--- src/rtl/mips_reg_file_pkg.sv ---
// Shared constants for the MIPS register file: default geometry and the
// encodings of the debug-dump sequencer states.
package mips_reg_file_pkg;

  localparam int MIPS_DATA_W   = 32;
  localparam int MIPS_ADDR_W   = 5;
  localparam int MIPS_NUM_REGS = 32;

  localparam logic [1:0] DUMP_IDLE = 2'd0;
  localparam logic [1:0] DUMP_SCAN = 2'd1;
  localparam logic [1:0] DUMP_DONE = 2'd2;

endpackage

--- src/rtl/reg_file_dump_fsm.sv ---
// Debug dump sequencer: walks every register index once per request and
// presents one registered word per cycle on the dbg_* outputs.
module reg_file_dump_fsm
  import mips_reg_file_pkg::*;
#(
  parameter int DATA_W   = MIPS_DATA_W,
  parameter int ADDR_W   = MIPS_ADDR_W,
  parameter int NUM_REGS = MIPS_NUM_REGS
) (
  input  logic              clk,
  input  logic              rst,
  input  logic              dbg_start_i,
  output logic [ADDR_W-1:0] rd_addr_o,
  input  logic [DATA_W-1:0] rd_data_i,
  output logic              dbg_busy_o,
  output logic              dbg_valid_o,
  output logic [ADDR_W-1:0] dbg_idx_o,
  output logic [DATA_W-1:0] dbg_data_o,
  output logic              dbg_done_o
);

  localparam logic [ADDR_W-1:0] LAST_IDX = ADDR_W'(NUM_REGS - 1);

  logic [1:0]        state_q, state_d;
  logic [ADDR_W-1:0] cnt_q, cnt_d;
  logic              busy_q, busy_d;
  logic              valid_q, valid_d;
  logic              done_q, done_d;
  logic [ADDR_W-1:0] idx_q, idx_d;
  logic [DATA_W-1:0] data_q, data_d;

  // Busy stays up through the done-pulse cycle, so a start there is refused.
  always_comb begin
    state_d = state_q;
    cnt_d   = cnt_q;
    busy_d  = busy_q & ~done_q;
    valid_d = 1'b0;
    done_d  = 1'b0;
    idx_d   = idx_q;
    data_d  = data_q;
    case (state_q)
      DUMP_IDLE: begin
        if (dbg_start_i && !busy_q) begin
          state_d = DUMP_SCAN;
          cnt_d   = '0;
          busy_d  = 1'b1;
        end
      end
      DUMP_SCAN: begin
        valid_d = 1'b1;
        idx_d   = cnt_q;
        data_d  = rd_data_i;
        cnt_d   = cnt_q + ADDR_W'(1);
        if (cnt_q == LAST_IDX) state_d = DUMP_DONE;
      end
      DUMP_DONE: begin
        done_d  = 1'b1;
        state_d = DUMP_IDLE;
      end
      default: state_d = DUMP_IDLE;
    endcase
  end

  always_ff @(posedge clk or posedge rst) begin
    if (rst) begin
      state_q <= DUMP_IDLE;
      cnt_q   <= '0;
      busy_q  <= 1'b0;
      valid_q <= 1'b0;
      done_q  <= 1'b0;
      idx_q   <= '0;
      data_q  <= '0;
    end else begin
      state_q <= state_d;
      cnt_q   <= cnt_d;
      busy_q  <= busy_d;
      valid_q <= valid_d;
      done_q  <= done_d;
      idx_q   <= idx_d;
      data_q  <= data_d;
    end
  end

  assign rd_addr_o   = cnt_q;
  assign dbg_busy_o  = busy_q;
  assign dbg_valid_o = valid_q;
  assign dbg_idx_o   = idx_q;
  assign dbg_data_o  = data_q;
  assign dbg_done_o  = done_q;

endmodule

--- src/rtl/mips_reg_file.sv ---
// 32 x 32 MIPS register file: one write port, two combinational read ports
// with write bypass and hard-wired zero, plus a sequential debug dump.
module mips_reg_file
  import mips_reg_file_pkg::*;
#(
  parameter int DATA_W   = MIPS_DATA_W,
  parameter int ADDR_W   = MIPS_ADDR_W,
  parameter int NUM_REGS = MIPS_NUM_REGS
) (
  input  logic              clk,
  input  logic              rst,
  input  logic              we,
  input  logic [ADDR_W-1:0] waddr,
  input  logic [DATA_W-1:0] wdata,
  input  logic [ADDR_W-1:0] raddr1,
  output logic [DATA_W-1:0] rdata1,
  input  logic [ADDR_W-1:0] raddr2,
  output logic [DATA_W-1:0] rdata2,
  input  logic              dbg_start,
  output logic              dbg_busy,
  output logic              dbg_valid,
  output logic [ADDR_W-1:0] dbg_idx,
  output logic [DATA_W-1:0] dbg_data,
  output logic              dbg_done
);

  logic [DATA_W-1:0] regs_q [NUM_REGS];
  logic [ADDR_W-1:0] raddr3;
  logic [DATA_W-1:0] rdata3;

  always_ff @(posedge clk or posedge rst) begin
    if (rst) begin
      for (int i = 0; i < NUM_REGS; i++) regs_q[i] <= '0;
    end else if (we && (waddr != '0)) begin
      regs_q[waddr] <= wdata;
    end
  end

  // Zero check wins over bypass so a discarded r0 write never leaks through.
  assign rdata1 = (raddr1 == '0) ? '0 :
                  (we && (waddr == raddr1)) ? wdata : regs_q[raddr1];
  assign rdata2 = (raddr2 == '0) ? '0 :
                  (we && (waddr == raddr2)) ? wdata : regs_q[raddr2];
  assign rdata3 = (raddr3 == '0) ? '0 :
                  (we && (waddr == raddr3)) ? wdata : regs_q[raddr3];

  reg_file_dump_fsm #(
    .DATA_W   (DATA_W),
    .ADDR_W   (ADDR_W),
    .NUM_REGS (NUM_REGS)
  ) u_dump (
    .clk         (clk),
    .rst         (rst),
    .dbg_start_i (dbg_start),
    .rd_addr_o   (raddr3),
    .rd_data_i   (rdata3),
    .dbg_busy_o  (dbg_busy),
    .dbg_valid_o (dbg_valid),
    .dbg_idx_o   (dbg_idx),
    .dbg_data_o  (dbg_data),
    .dbg_done_o  (dbg_done)
  );

endmodule

--- config.mk ---
export PLATFORM = asap7
export DESIGN_NAME = mips_reg_file
export DESIGN_NICKNAME = d
export VERILOG_FILES = /design/src/rtl/mips_reg_file_pkg.sv /design/src/rtl/reg_file_dump_fsm.sv /design/src/rtl/mips_reg_file.sv
export SDC_FILE = /design/constraint.sdc
export NUM_CORES = 2
export LEC_CHECK = 0
export ABC_AREA = 1
export BUFFER_PORTS_ARGS = -buffer_cell BUFx4_ASAP7_75t_R
export CELL_PAD_IN_SITES_DETAIL_PLACEMENT = 1
export CELL_PAD_IN_SITES_GLOBAL_PLACEMENT = 1
export CORE_ASPECT_RATIO = 0.7
export CORE_MARGIN = 1.5
export CORE_UTILIZATION = 46
export CORNER = TC
export DETAILED_ROUTE_END_ITERATION = 10
export PLACE_DENSITY = 0.79
export SYNTH_ARGS = -nofsm -noshare
export SYNTH_HDL_FRONTEND = slang
export SYNTH_SLANG_ARGS = --single-unit
--- constraint.sdc ---
# times in ps, capacitances in fF
create_clock -name clk -period 3280 [get_ports clk]
set_input_delay 656 -clock clk [delete_from_list [all_inputs] [get_ports clk]]
set_output_delay 656 -clock clk [all_outputs]
set_load 2 [all_outputs]
# == After elaboration in Yosys (flattened, before gate mapping) ==
# Cells that the tools add are included.
# totals
register_bits,1071
inputBits,51
output_inout_bits,104
word_cells,101
# op_classes
add_sub_neg,1
n_lt_le_gt_ge,5
n_eq_ne,8
muxes,27
bitwise,6
n_reduce_logical,15
# ops
operator,count
bitwise mux 1024 bit,1
binary-select mux 32 bit (select 5 bit),3
2-to-1 mux 32 bit,13
demux 32 bit (select 5 bit),1
greater-or-equal comparator 6 bit (second input constant),4
inverter 5 -> 6 bit,4
equality test 5 bit,3
zero test 5 bit,3
one-hot mux 5 bit (2 select lines),1
logical AND 1 bit,6
< comparator 6 x 1 -> 1 bit (second input constant),1
adder 5 x 1 -> 5 bit (second input constant),1
equality test 5 bit (second input constant),1
2-to-1 mux 5 bit,1
nonzero test 5 bit,1
2-to-1 mux 1 bit,4
2-to-1 mux 2 bit,2
!= test 2 x 1 -> 1 bit (second input constant),2
one-hot mux 2 bit (2 select lines),1
AND reduction 2 bit,2
equality test 2 x 1 -> 1 bit (second input constant),1
equality test 2 bit (second input constant),1
zero test 2 bit,1
nonzero test 2 bit,1
other kinds (3),3

# == Logic depth before layout (Yosys ltp) ==
# depth
word_depth,6
mapped_depth,12
mapped_depth_nobuf,9

# == Modules after synthesis ==
# From an unflattened synthesis, not the netlist that was laid out.
# hier_totals
cells_unflattened,10052
area_unflattened_um2,1235.349
# modules_own_cells
mod,n_inst,cells_per_inst,area_per_inst_um2,seq_area_each_um2
mips_reg_file,1,9845,1204.264,376.047
reg_file_dump_fsm,1,207,31.085,17.817

# == Worst setup path before layout ==
# Ideal clock, no wire load.
# synth_timing
kind,in2out
from,in raddr2[0]
to,out rdata2[0]
arrival_ps,858.2
required_ps,2624.0
setup_slack_ps,1765.8
path_stages,10
n_path_buf,4
cell_sequence,BUFx6f INVx2 BUFx3 BUFx3 BUFx3 AOI211x1 OAI21x1 NAND3x1 OAI22x1 AOI21x1
# synth_between
elab_chain_cells,6
elab_cells_between_ends,9
cone_classes,eq/ne: 1; mux: 5; bitwise: 1; reduce/logical: 2
# synth_rtl
item,line_no,text
from (decl),mips_reg_file.sv:17,"input logic [ADDR_W-1:0] raddr2,"
inverter 5 -> 6 bit (not written as such),mips_reg_file.sv:43,(we && (waddr == raddr2)) ? wdata : regs_q[raddr2];
binary-select mux 32 bit (select 5 bit),mips_reg_file.sv:43,
2-to-1 mux 32 bit (not written as such) (2 in series),mips_reg_file.sv:43,
2-to-1 mux 32 bit,mips_reg_file.sv:43,
2-to-1 mux 32 bit *,mips_reg_file.sv:42,assign rdata2 = (raddr2 == '0) ? '0 :
to (decl),mips_reg_file.sv:18,"output logic [DATA_W-1:0] rdata2,"
# Every way passes the cells marked *; elsewhere a longest branch is shown, timed or not. The select of a mux whose other input is x is not followed.

# == Final worst setup path ==
# layout_timing
from,in raddr2[1]
to,out rdata2[15]
# The elaborated chain is that of the path after synthesis.

==> impl_metrics.tcl <==
set metrics [dict create \
    area_growth_syn_to_layout_pct 4.32 \
    p_leak_nw 860 \
    crit_path_end_kind "primary output" \
    clock_skew_ps 15.8 \
    synth_top_area_share_pct 32.2 \
    grt_overflow_total 0 \
    antenna_left 0 \
    power_density_mw_per_mm2 1390 \
    crit_required_ps 2624 \
    hold_viol 0 \
    fin_total_pwr_w 0.00177 \
    insertion_delay_ps 110 \
    die_w_um 64.6 \
    drt_iter0_markers 2624 \
    root_buffer "BUFx16f" \
    grt_use_m4_pct 9.01 \
    p_sw_share_pct 47.1 \
    relSlewSlack_pct -39.7 \
    cts_tree "done" \
    dr.pass1.iters 7 \
    yosys_most_used_dff "DFFASRHQNx1" \
    dp_hpwl_mm 27.9 \
    drc 0 \
    grt_max_degree 111 \
    p_clk_share_pct 19.5 \
    postLayoutCellArea_mm2 0.00128 \
    post_cts_resized 0 \
    use_m3_pct 36.2 \
    sequentialPowerShare_pct 27.6 \
    cp-start-kind "input port" \
    n_antenna_cell 0 \
    fin_hold_ws_ps 58.6 \
    vias 106000 \
    final_layout_size_suffix_gt1_share_pct 12.9 \
    p_sw_w 0.000836 \
    dpl_cell_area_mm2 0.00125 \
    synth_cell_types 40 \
    ys_ff_latch 1039 \
    grt_usage_pct 18.4 \
    setup_tns_ps 0 \
    yosys-top-cells-area "DFFASRHQNx1, AO21x1, NOR2x1, AOI21x1, OAI21x1" \
    die_h_um 46.2 \
    hp-class "flip-flop to flip-flop" \
    comb_power_share_pct 52.9 \
    cts_sinks 1039 \
    m2_usage_pct 40.9 \
    ys_warn_count 1 \
    worstMarginPinSlew_ps 447 \
    gp_congestion 0.615 \
    clockBufferDepth 3 \
    start_util_pct 46.3 \
    first_global_vias 89500 \
    violations "slew limit" \
    wire_per_inst_um 4.35 \
    postCtsHoldBufs 0 \
    fin_crit_sh_pct 60.3 \
    grt.busiest_layer "M2" \
    numCtsBuffers 56 \
    h-tree-depth 2 \
    path_clk_slew_ps 19 \
    postCtsSetupBuffers 0 \
    fin_crit_ps 1978 \
    p_int_w 0.000936 \
    core_area_mm2 0.00265 \
    yosysMostFrequentCell "AO21x1" \
    grt_pass1_wl_mm 64.6 \
    synth_top_area_cell "DFFASRHQNx1" \
    synth_common_cells "AO21x1, NOR2x1, DFFASRHQNx1, NAND2x1, AOI21x1" \
    final_util_pct 48.3 \
    layout.nets 10500 \
    grt_setup_unrepaired "false" \
    setup-violations-final 0 \
    io_buffer_count 154 \
    io_pins 155 \
    ys_seq_area_share_pct 32.2 \
    outcome "finished with violations" \
    max-vdd-ir-drop_v 0.000783 \
    fillCellCount 17700 \
    syn-instance-count 9880 \
    max_freq_ghz 0.506 \
    totalWireLength_mm 47.5 \
    max-cap-violations 0 \
    crit_arrival_ps 1322 \
    avgSynthCellArea_um2 0.124 \
    die-area_mm2 0.00298 \
    critPathMaxFanout 61 \
    rows 159 \
    crit_type "input port to primary output" \
    synth-async-reset-ratio_pct 100 \
    slew_violations 71 \
    viasPerCell 9.67 \
    syn_area_mm2 0.00122 \
]
routing by layer:
metal  part of all wire (%)  wire length [µm]  up-vias
M7                    0.093                44        -
M2                       29             13800    59900
M5                      4.2              1980       50
M6                     0.12                59        8
M4                       20              9730     1196
M1                        -                 -    32900
M3                       46             21800    11600
cells by family after synthesis:
kind of cell,Yosys count,share of synthesized area (%)
XOR/XNOR,15,0.197
other,1,0.00357
flip-flops,1039,32.2
AND/OR/NAND/NOR,2706,20.3
AO/OA/AOI/OAI,4327,38.0
buffers and inverters,1792,9.31
sequential cells by signal (all words and copies together), names as in the netlist:
name                count
regs_q                992
u_dump.dbg_busy_o       1
u_dump.dbg_data_o      32
u_dump.dbg_done_o       1
u_dump.dbg_idx_o        5
u_dump.dbg_valid_o      1
u_dump.rd_addr_o        5
u_dump.state_q          2
path summary, 6_finish.rpt:
path,from,end,slack [ps],cells past startpoint
worst max-delay path,raddr2[1],rdata2[15],1302,12
worst max register to register,u_dump.rd_addr_o[1],u_dump.dbg_data_o[4],2526,10
min in group asynchronous,rst,regs_q[207],570,2
worst min-delay path,u_dump.dbg_idx_o[0],u_dump.dbg_idx_o[0],59,1
worst min register to register,u_dump.dbg_idx_o[0],u_dump.dbg_idx_o[0],59,1
max in group asynchronous,rst,regs_q[269],2213,6
critical path: stages:
cell and delay, ps:
BUFx4 63, BUFx6f 71, INVx8 61, NAND2x1 96
BUFx3 95, OA21x2 51, AOI21x1 13, OAI21x1 13
AOI21x1 12, NOR2x1 36, AOI21x1 27, BUFx4 45
power by group through the flow:
| stage | Combinational [W] | Sequential, W | Clock (W) |
|---|---|---|---|
| floorplan | 0.000766 | 0.000484 | 0 |
| global placement | 0.000897 | 0.000493 | 0 |
| detailed placement | 0.000909 | 0.000495 | 0 |
| CTS | 0.000912 | 0.000488 | 0.000342 |
| global route | 0.000959 | 0.000492 | 0.000353 |
| finish | 0.000937 | 0.000489 | 0.000346 |
area by class of cell:
type / instances / area, µm² / share of cell area (%)
clock buffer: 78 / 27.9 / 2.19
clock inverter: 27 / 2.51 / 0.196
inverter: 845 / 38.1 / 2.98
multi-input combinational: 7048 / 716 / 56.1
sequential: 1039 / 394 / 30.8
tap: 479 / 14.0 / 1.09
tie: 1039 / 45.4 / 3.56
timing repair buffer: 371 / 39.0 / 3.06
through the flow:
step / cells / setup WS, ps
4_1_cts: 10900 / 1338
3_3_place_gp: 10800 / 1351
3_5_place_dp: 10800 / 1340
6_report: 10900 / 1302
2_1_floorplan: 10900 / 1169
5_1_grt: 10900 / 1314
placed cells by master, fill, tap and decap left out, types with 26 or more instances in the layout:
| cell | synthesis | final |
|---|---|---|
| OA211x2 | 26 | 26 |
| AOI22x1 | 75 | 75 |
| OAI21x1 | 901 | 901 |
| NOR3x1 | 62 | 62 |
| BUFx24 | 0 | 54 |
| AO21x1 | 1412 | 1412 |
| NAND3x1 | 62 | 62 |
| DFFASRHQNx1 | 1039 | 1039 |
| AO221x1 | 44 | 44 |
| INVx1 | 832 | 822 |
| TIEHIx1 | 1 | 1039 |
| OA21x2 | 727 | 727 |
| AND2x2 | 46 | 46 |
| NAND2x2 | 31 | 31 |
| AND3x1 | 169 | 169 |
| BUFx4 | 17 | 150 |
| NAND2x1 | 992 | 992 |
| NOR2x1 | 1312 | 1312 |
| BUFx3 | 273 | 167 |
| BUFx6f | 21 | 39 |
| AOI211x1 | 134 | 134 |
| OAI22x1 | 31 | 31 |
| AOI21x1 | 953 | 953 |
No activity file was read; power rests on OpenSTA's default activity.
